## config.mk

```make
export PLATFORM = asap7
export DESIGN_NAME = id_ex_stage_flat
export DESIGN_NICKNAME = d
export VERILOG_FILES = /design/src/rtl/id_ex_if.sv /design/src/rtl/id_ex_stage.sv /design/src/flat_wrapper.sv
export SDC_FILE = /design/constraint.sdc
export NUM_CORES = 1
export LEC_CHECK = 0
export BUFFER_PORTS_ARGS = -buffer_cell BUFx2_ASAP7_75t_R
export CAP_MARGIN = 20
export CELL_PAD_IN_SITES_DETAIL_PLACEMENT = 1
export CELL_PAD_IN_SITES_GLOBAL_PLACEMENT = 1
export CORE_UTILIZATION = 35
export CORNER = BC
export DETAILED_ROUTE_END_ITERATION = 10
export PLACE_DENSITY_LB_ADDON = 0.1
export SLEW_MARGIN = 0
export SYNTH_ARGS = -nofsm -noshare
export SYNTH_HDL_FRONTEND = slang
export SYNTH_SLANG_ARGS = --single-unit
export TNS_END_PERCENT = 30
```

## constraint.sdc

```tcl
# times in ps, capacitances in fF
create_clock -name clk -period 290 [get_ports clk]
set_input_delay 14.5 -clock clk [delete_from_list [all_inputs] [get_ports clk]]
set_output_delay 14.5 -clock clk [all_outputs]
set_load 1 [all_outputs]
```

## src/rtl/id_ex_if.sv

```systemverilog
// ID->EX bundle: decoded instruction from ID, registered EX slot back out.
// Parameters must match the id_ex_stage instance they connect to.
interface id_ex_if #(
    parameter int DATA_W     = 32,
    parameter int REG_ADDR_W = 5,
    parameter int CTRL_W     = 4
);
    logic                  id_valid;
    logic [CTRL_W-1:0]     id_alu_ctrl;
    logic [REG_ADDR_W-1:0] id_rs1_addr;
    logic [REG_ADDR_W-1:0] id_rs2_addr;
    logic [DATA_W-1:0]     id_rs1_data;
    logic [DATA_W-1:0]     id_rs2_data;
    logic [DATA_W-1:0]     id_imm;
    logic                  id_use_imm;
    logic [REG_ADDR_W-1:0] id_rd_addr;
    logic                  id_reg_write;
    logic                  id_mem_read;

    logic                  ex_valid;
    logic [CTRL_W-1:0]     ex_alu_ctrl;
    logic [DATA_W-1:0]     ex_r1;
    logic [DATA_W-1:0]     ex_r2;
    logic [REG_ADDR_W-1:0] ex_rd_addr;
    logic                  ex_reg_write;
    logic                  ex_mem_read;

    modport master (
        output id_valid, id_alu_ctrl,
        output id_rs1_addr, id_rs2_addr,
        output id_rs1_data, id_rs2_data,
        output id_imm, id_use_imm,
        output id_rd_addr, id_reg_write,
        output id_mem_read,
        input  ex_valid, ex_alu_ctrl,
        input  ex_r1, ex_r2,
        input  ex_rd_addr, ex_reg_write,
        input  ex_mem_read
    );

    modport slave (
        input  id_valid, id_alu_ctrl,
        input  id_rs1_addr, id_rs2_addr,
        input  id_rs1_data, id_rs2_data,
        input  id_imm, id_use_imm,
        input  id_rd_addr, id_reg_write,
        input  id_mem_read,
        output ex_valid, ex_alu_ctrl,
        output ex_r1, ex_r2,
        output ex_rd_addr, ex_reg_write,
        output ex_mem_read
    );
endinterface

```

## src/rtl/id_ex_stage.sv

```systemverilog
// ID/EX pipeline register with operand forwarding and load-use detection.
// Define FWD_EN for EX/MEM + MEM/WB forwarding; otherwise any RAW stalls.
module id_ex_stage #(
    parameter int DATA_W     = 32,
    parameter int REG_ADDR_W = 5,
    parameter int CTRL_W     = 4
) (
    input  logic                  clk,
    input  logic                  rst,
    id_ex_if.slave                io,
    input  logic                  stall_in,
    input  logic                  flush,
    input  logic [REG_ADDR_W-1:0] exmem_rd_addr,
    input  logic                  exmem_reg_write,
    input  logic [DATA_W-1:0]     exmem_result,
    input  logic [REG_ADDR_W-1:0] memwb_rd_addr,
    input  logic                  memwb_reg_write,
    input  logic [DATA_W-1:0]     memwb_result,
    output logic                  load_use_stall
);
    localparam logic [CTRL_W-1:0] LAST_OP = CTRL_W'(11);

    typedef struct packed {
        logic                  valid;
        logic [CTRL_W-1:0]     alu_ctrl;
        logic [REG_ADDR_W-1:0] rs1;
        logic [REG_ADDR_W-1:0] rs2;
        logic [REG_ADDR_W-1:0] rd;
        logic [DATA_W-1:0]     d1;
        logic [DATA_W-1:0]     d2;
        logic [DATA_W-1:0]     imm;
        logic                  use_imm;
        logic                  reg_write;
        logic                  mem_read;
    } id_ex_t;

    id_ex_t ex_q;
    id_ex_t id_d;
    logic   legal;
    logic   rs2_live;
    logic   ex_hit;

    // Illegal opcodes become ALU op 0 and never write back.
    always_comb begin
        legal          = io.id_alu_ctrl <= LAST_OP;
        id_d           = '0;
        id_d.valid     = 1'b1;
        id_d.alu_ctrl  = legal ? io.id_alu_ctrl : '0;
        id_d.rs1       = io.id_rs1_addr;
        id_d.rs2       = io.id_rs2_addr;
        id_d.rd        = io.id_rd_addr;
        id_d.d1        = io.id_rs1_data;
        id_d.d2        = io.id_rs2_data;
        id_d.imm       = io.id_imm;
        id_d.use_imm   = io.id_use_imm;
        id_d.reg_write = io.id_reg_write & legal;
        id_d.mem_read  = io.id_mem_read;
    end

    always_ff @(posedge clk) begin
        if (rst) begin
            ex_q <= '0;
        end else if (flush) begin
            ex_q <= '0;
        end else if (!stall_in) begin
            if (load_use_stall || !io.id_valid)
                ex_q <= '0;
            else
                ex_q <= id_d;
        end
    end

    assign rs2_live = !io.id_use_imm;

    assign ex_hit = (ex_q.rd != '0) &&
                    ((io.id_rs1_addr == ex_q.rd) ||
                     (rs2_live && io.id_rs2_addr == ex_q.rd));

`ifdef FWD_EN
    logic em_rs1;
    logic em_rs2;
    logic mw_rs1;
    logic mw_rs2;

    assign load_use_stall = io.id_valid & ex_q.valid &
                            ex_q.mem_read & ex_hit;

    assign em_rs1 = exmem_reg_write && (exmem_rd_addr != '0) &&
                    (exmem_rd_addr == ex_q.rs1);
    assign em_rs2 = exmem_reg_write && (exmem_rd_addr != '0) &&
                    (exmem_rd_addr == ex_q.rs2);
    assign mw_rs1 = memwb_reg_write && (memwb_rd_addr != '0) &&
                    (memwb_rd_addr == ex_q.rs1);
    assign mw_rs2 = memwb_reg_write && (memwb_rd_addr != '0) &&
                    (memwb_rd_addr == ex_q.rs2);

    // Younger producer (EX/MEM) wins over MEM/WB.
    always_comb begin
        io.ex_r1 = ex_q.d1;
        if (em_rs1)
            io.ex_r1 = exmem_result;
        else if (mw_rs1)
            io.ex_r1 = memwb_result;
    end

    always_comb begin
        io.ex_r2 = ex_q.d2;
        if (ex_q.use_imm)
            io.ex_r2 = ex_q.imm;
        else if (em_rs2)
            io.ex_r2 = exmem_result;
        else if (mw_rs2)
            io.ex_r2 = memwb_result;
    end
`else
    logic mem_hit;
    logic unused_fwd;

    // Without bypass paths every RAW on EX or EX/MEM must wait.
    assign mem_hit = exmem_reg_write && (exmem_rd_addr != '0) &&
                     ((io.id_rs1_addr == exmem_rd_addr) ||
                      (rs2_live && io.id_rs2_addr == exmem_rd_addr));

    assign load_use_stall = io.id_valid &
                            ((ex_q.valid & ex_q.reg_write & ex_hit) |
                             mem_hit);

    assign io.ex_r1 = ex_q.d1;
    assign io.ex_r2 = ex_q.use_imm ? ex_q.imm : ex_q.d2;

    assign unused_fwd = ^{exmem_result, memwb_rd_addr,
                          memwb_reg_write, memwb_result,
                          ex_q.rs1, ex_q.rs2};
`endif

    assign io.ex_valid     = ex_q.valid;
    assign io.ex_alu_ctrl  = ex_q.alu_ctrl;
    assign io.ex_rd_addr   = ex_q.rd;
    assign io.ex_reg_write = ex_q.reg_write;
    assign io.ex_mem_read  = ex_q.mem_read;
endmodule

```

## src/flat_wrapper.sv

```systemverilog
// flat-port wrapper written by rule: the top's interface ports become plain ports
module id_ex_stage_flat 
#(
    parameter int DATA_W     = 32,
    parameter int REG_ADDR_W = 5,
    parameter int CTRL_W     = 4
)
  (clk, rst, stall_in, flush, exmem_rd_addr, exmem_reg_write, exmem_result, memwb_rd_addr, memwb_reg_write, memwb_result, load_use_stall, io_id_valid, io_id_alu_ctrl, io_id_rs1_addr, io_id_rs2_addr, io_id_rs1_data, io_id_rs2_data, io_id_imm, io_id_use_imm, io_id_rd_addr, io_id_reg_write, io_id_mem_read, io_ex_valid, io_ex_alu_ctrl, io_ex_r1, io_ex_r2, io_ex_rd_addr, io_ex_reg_write, io_ex_mem_read);
  id_ex_if #(.DATA_W(DATA_W), .REG_ADDR_W(REG_ADDR_W), .CTRL_W(CTRL_W)) io_i ();
  input  logic clk;
  input  logic rst;
  input  logic stall_in;
  input  logic flush;
  input  logic [REG_ADDR_W-1:0] exmem_rd_addr;
  input  logic exmem_reg_write;
  input  logic [DATA_W-1:0] exmem_result;
  input  logic [REG_ADDR_W-1:0] memwb_rd_addr;
  input  logic memwb_reg_write;
  input  logic [DATA_W-1:0] memwb_result;
  output logic load_use_stall;
  input wire logic [$bits(io_i.id_valid)-1:0] io_id_valid;
  input wire logic [$bits(io_i.id_alu_ctrl)-1:0] io_id_alu_ctrl;
  input wire logic [$bits(io_i.id_rs1_addr)-1:0] io_id_rs1_addr;
  input wire logic [$bits(io_i.id_rs2_addr)-1:0] io_id_rs2_addr;
  input wire logic [$bits(io_i.id_rs1_data)-1:0] io_id_rs1_data;
  input wire logic [$bits(io_i.id_rs2_data)-1:0] io_id_rs2_data;
  input wire logic [$bits(io_i.id_imm)-1:0] io_id_imm;
  input wire logic [$bits(io_i.id_use_imm)-1:0] io_id_use_imm;
  input wire logic [$bits(io_i.id_rd_addr)-1:0] io_id_rd_addr;
  input wire logic [$bits(io_i.id_reg_write)-1:0] io_id_reg_write;
  input wire logic [$bits(io_i.id_mem_read)-1:0] io_id_mem_read;
  output wire logic [$bits(io_i.ex_valid)-1:0] io_ex_valid;
  output wire logic [$bits(io_i.ex_alu_ctrl)-1:0] io_ex_alu_ctrl;
  output wire logic [$bits(io_i.ex_r1)-1:0] io_ex_r1;
  output wire logic [$bits(io_i.ex_r2)-1:0] io_ex_r2;
  output wire logic [$bits(io_i.ex_rd_addr)-1:0] io_ex_rd_addr;
  output wire logic [$bits(io_i.ex_reg_write)-1:0] io_ex_reg_write;
  output wire logic [$bits(io_i.ex_mem_read)-1:0] io_ex_mem_read;
  assign io_i.id_valid = io_id_valid;
  assign io_i.id_alu_ctrl = io_id_alu_ctrl;
  assign io_i.id_rs1_addr = io_id_rs1_addr;
  assign io_i.id_rs2_addr = io_id_rs2_addr;
  assign io_i.id_rs1_data = io_id_rs1_data;
  assign io_i.id_rs2_data = io_id_rs2_data;
  assign io_i.id_imm = io_id_imm;
  assign io_i.id_use_imm = io_id_use_imm;
  assign io_i.id_rd_addr = io_id_rd_addr;
  assign io_i.id_reg_write = io_id_reg_write;
  assign io_i.id_mem_read = io_id_mem_read;
  assign io_ex_valid = io_i.ex_valid;
  assign io_ex_alu_ctrl = io_i.ex_alu_ctrl;
  assign io_ex_r1 = io_i.ex_r1;
  assign io_ex_r2 = io_i.ex_r2;
  assign io_ex_rd_addr = io_i.ex_rd_addr;
  assign io_ex_reg_write = io_i.ex_reg_write;
  assign io_ex_mem_read = io_i.ex_mem_read;
  id_ex_stage #(.DATA_W(DATA_W), .REG_ADDR_W(REG_ADDR_W), .CTRL_W(CTRL_W)) u_core (.clk(clk), .rst(rst), .io(io_i), .stall_in(stall_in), .flush(flush), .exmem_rd_addr(exmem_rd_addr), .exmem_reg_write(exmem_reg_write), .exmem_result(exmem_result), .memwb_rd_addr(memwb_rd_addr), .memwb_reg_write(memwb_reg_write), .memwb_result(memwb_result), .load_use_stall(load_use_stall));
endmodule
```

Word-level counts from Yosys, hierarchy flattened
Index checks and enable logic that the tools add are counted.
Operators by class
  order comparisons: 1
  eq/ne operators: 4
  muxes and demuxes: 3
  bitwise gates (word level): 5
  reduce and logical (&&, ||, !) cells: 13
Operator list (count)
  $mux W119: 1
  $mux W32: 1
  $eq A5 B5 Y1: 4
  $reduce_bool A5 Y1: 2
  $logic_and A1 B1 Y1: 5
  $and A1 B1 Y1: 4
  $le A4 B4 Y1 const B: 1
  $mux W4: 1
  $logic_or A1 B1 Y1: 3
  $logic_not A1 Y1: 2
  $reduce_or A2 Y1: 1
  $or A1 B1 Y1: 1
Word-level totals
  bits in registers: 109
  input port bits: 199
  output and inout port bits: 77
  logic and storage cells: 35

Logic depth before layout (Yosys ltp)
  word-level depth: 9
  mapped depth: 7

Worst setup path after synthesis
No wires, ideal clock.
  kind: reg-to-reg
  from: register u_core.ex_q, in the netlist u_core.io.ex_rd_addr[2]
  to: register u_core.ex_q[46] in the netlist's numbering
  library setup time: 9.2 ps
  data arrival time: 205.7 ps
  required time: 280.8 ps
  slack: 75.1 ps
  cell stages (with the launch flop): 8
  path buffers: 2
  cell sequence: DFFHQNx1 XOR2x2 AND5x2 AO21x2 AOI221x1 BUFx6f BUFx12f AO32x1
On the way
  cells in the longest elaborated chain, start to end: 9
  elaborated cells on any way between the ends: 11
RTL lines
  start, declared: RTL line id_ex_stage.sv:37  | id_ex_t ex_q;
  start signal, assigned: RTL line id_ex_stage.sv:69  | ex_q <= id_d;
  $eq A5 B5 Y1: RTL line id_ex_stage.sv:77  | (rs2_live && io.id_rs2_addr == ex_q.rd));
  $logic_and A1 B1 Y1: RTL line id_ex_stage.sv:77
  $logic_or A1 B1 Y1: RTL line id_ex_stage.sv:76  | ((io.id_rs1_addr == ex_q.rd) ||
  $logic_and A1 B1 Y1 (*): RTL line id_ex_stage.sv:75  | assign ex_hit = (ex_q.rd != '0) &&
  $and A1 B1 Y1 (*): RTL line id_ex_stage.sv:125  | ((ex_q.valid & ex_q.reg_write & ex_hit) |
  $or A1 B1 Y1 (*): RTL line id_ex_stage.sv:125
  $and A1 B1 Y1 (*): RTL line id_ex_stage.sv:124  | assign load_use_stall = io.id_valid &
  $logic_or A1 B1 Y1 (*): RTL line id_ex_stage.sv:66  | if (load_use_stall || !io.id_valid)
  $mux W119 (*): RTL line id_ex_stage.sv:66
Mark *: on every way between the ends. The rest lies on a longest branch, timed or not.
A chain may end at the register's enable or synchronous reset.

Worst setup path after layout
  from: register u_core.ex_q, in the netlist u_core.io.ex_rd_addr[2]
  to: register u_core.ex_q[38] in the netlist's numbering
The elaborated chain is that of the path after synthesis.

==> run summary <==
Tmin final: 246 ps
Unrepaired setup endpoints after global routing: false
Rel. slew slack: 53.9%
DIE WIDTH: 15.8 um
Die area: 251 um2
Period utilization: 85.0%
Power Density: 11,200 mW/mm2
CORE AREA: 186 um2
Peak supply drop: 3.55 mV
Fmax: 4060 MHz
Ports: 276
Pre-antenna DRT Iters: 4
Number of H-tree levels: 3
Post-Syn Nets: 713
Diodes inserted: 0
DP Area: 79.5 um2
Synth area leaders: DFFHQNx1 (47%), AO32x1 (19%), BUFx2 (8.6%)
Vias in the first global route: 6,072
Average size of a mapped cell: 0.130 um2
Row cnt: 50
Setup TNS: 0 ps
Syn Std Cell Area: 67.0 um2
Max-slew violation count: 0
CTS Root Cell: BUFx4
Routed length per instance: 2.02 um
Via density: 6.19
Most common cell in the synthesized netlist: INVx1
Final antenna-violating net count: 0
Area Growth Syn to Fin: 57.0%
Post-synth top area cell: DFFHQNx1
Post-layout util: 56.6%
Final setup viols: 0
Top FF cell, synth: DFFHQNx1
Die height: 15.8 um
First-pass GRT wire length: 2950 um
Synth cell types: 21
Leakage: 0.0672 uW
CP Buf/Inv Count: 2
Largest net degree at the start of global routing: 89
Startpoint Class: flip-flop
I/O Buffers: 205
Final Cell Area: 105 um2
Max-Cap Viols: 0
CP Max Fanout: 88
Synth warn: 1
CTS tree: built
Syn Inst Count: 514
Worst Tran Pin Value: 147 ps
CP delay by family, top: compound AO/OA/AOI/OAI gates
Layout cell share with drive strength beyond 1: 62.1%
Starting Density: 36.0%
CTS Buf Count: 9
Via Count: 6,696
Critical path class: flip-flop to flip-flop
DRC Markers: 0
Clock slew at the register clock pins of the worst setup and hold paths: 24 ps
Slowest-stage cell, CP: DFFHQNx1
First-iteration detailed-routing DRC count: 151
GPL Wtd Cong: 0.543
Worst-Skew Late Latency: 51 ps
Global route overflow: 0
Worst Skew: 4.42 ps
Final hold violation count: 0
Yosys reg bits: 109
Hold WC Path Type: input port to flip-flop
Final wirelength: 2190 um
CP Capture Type: flip-flop
Gr usage total: 9.29%
Final hold slack: 6.17 ps
Data required time of the critical path: 339 ps
Seq/Total Area, Yosys: 47.4%
Fraction of registers with async set/reset: 0%
Layout Nets: 1,176
Clock buffer depth: 2
CP Cell Sequence: XOR2x2, AND5x2, AO21x2, AOI221x1, BUFx6f, AO32x1, BUFx2
Worst Path Arrival: 296 ps
Post-synth top area share: 47.4%
Tot Pwr: 1180 uW
Synth cell count leaders: INVx1 (112), DFFHQNx1 (109), AO32x1 (108)
Filler Cells Inserted: 1,501
Status: finished, final reports clean
Post-CTS Setup Bufs: 0
CP peak stage delay: 49 ps
Sink Count: 109
Hpwl dp: 1240 um
==> cell type report <==
class | instances | area, um2 | area share (%)
timing repair buffer | 533 | 39.2 | 37.2
sequential | 109 | 31.8 | 30.2
multi-input combinational | 212 | 24.2 | 23.0
inverter | 112 | 4.90 | 4.66
tap | 100 | 2.92 | 2.77
clock buffer | 14 | 2.01 | 1.91
clock inverter | 2 | 0.219 | 0.208
==> routing by layer <==
layer / wire length (um) / vias up / track usage [%]
M1: - / 2661 / -
M2: 722 / 3491 / 17.6
M3: 1140 / 423 / 19.2
M4: 211 / 121 / 4.42
M5: 118 / 0 / 4.18
M6: 0 / 0 / 0
M7: 0 / - / 0
==> power breakdown <==
group | switching, uW | internal [uW]
registers | 6.36 | 578
logic | 79.1 | 131
clock network | 200 | 186
==> tightest hold or removal path: stages <==
cell and delay, ps:
BUFx2 11, BUFx2 14, BUFx2 13, AO32x1 17
==> logic make-up after synthesis <==
| logic type | after synthesis | synth area share [%] |
|---|---|---|
| buffers and inverters | 193 | 16.5 |
| DFF | 109 | 47.4 |
| AOI/OAI and AO/OA | 147 | 24.9 |
| and+or+nand+nor | 45 | 6.33 |
| xor gates and xnor gates | 20 | 4.79 |
==> through the flow <==
step	setup slack, ps	instances
5_1_grt	42.3	1082
4_1_cts	54.1	913
3_3_place_gp	69.8	744
2_1_floorplan	75.1	514
6_report	43.6	1082
3_5_place_dp	65.7	744
==> registers in the layout, indices dropped and copies added, names as in the netlist <==
name / cells
u_core.ex_q: 65
u_core.io.ex_alu_ctrl: 4
u_core.io.ex_mem_read: 1
u_core.io.ex_r1: 32
u_core.io.ex_rd_addr: 5
u_core.io.ex_reg_write: 1
u_core.io.ex_valid: 1
==> layout by cell type (no fill, tap or decap) <==
master	n
AO21x2	2
BUFx12	2
AND5x1	1
AND2x2	2
AO21x1	1
INVx1	112
DFFHQNx2	1
OA21x2	33
NAND2x1	33
BUFx3	2
AND4x1	2
BUFx4f	1
OR4x1	3
BUFx24	1
XOR2x2	10
BUFx4	9
BUFx6f	4
BUFx2	528
INVx6	1
NOR2x2	1
XNOR2x2	10
INVx5	1
AO22x1	1
AOI221x1	1
AO32x1	108
AND5x2	1
DFFHQNx1	108
OA211x2	1
NOR2x1	2
==> worst paths after layout <==
kind / slack [ps] / start / cells past startpoint / end
worst max-delay path: 44 / u_core.io.ex_rd_addr[2] / 7 / u_core.ex_q[38]
worst min-delay path: 6 / io_id_alu_ctrl[3] / 4 / u_core.io.ex_alu_ctrl[3]
worst max register to register: 44 / u_core.io.ex_rd_addr[2] / 7 / u_core.ex_q[38]
worst min register to register: 47 / u_core.io.ex_alu_ctrl[3] / 2 / u_core.io.ex_alu_ctrl[3]
==> repair_timing <==
item                      CTS  global route
hold endpoints to repair  108            57
gates resized for setup     0             0
hold buffers              153           169
No activity file was read; power rests on OpenSTA's default activity.
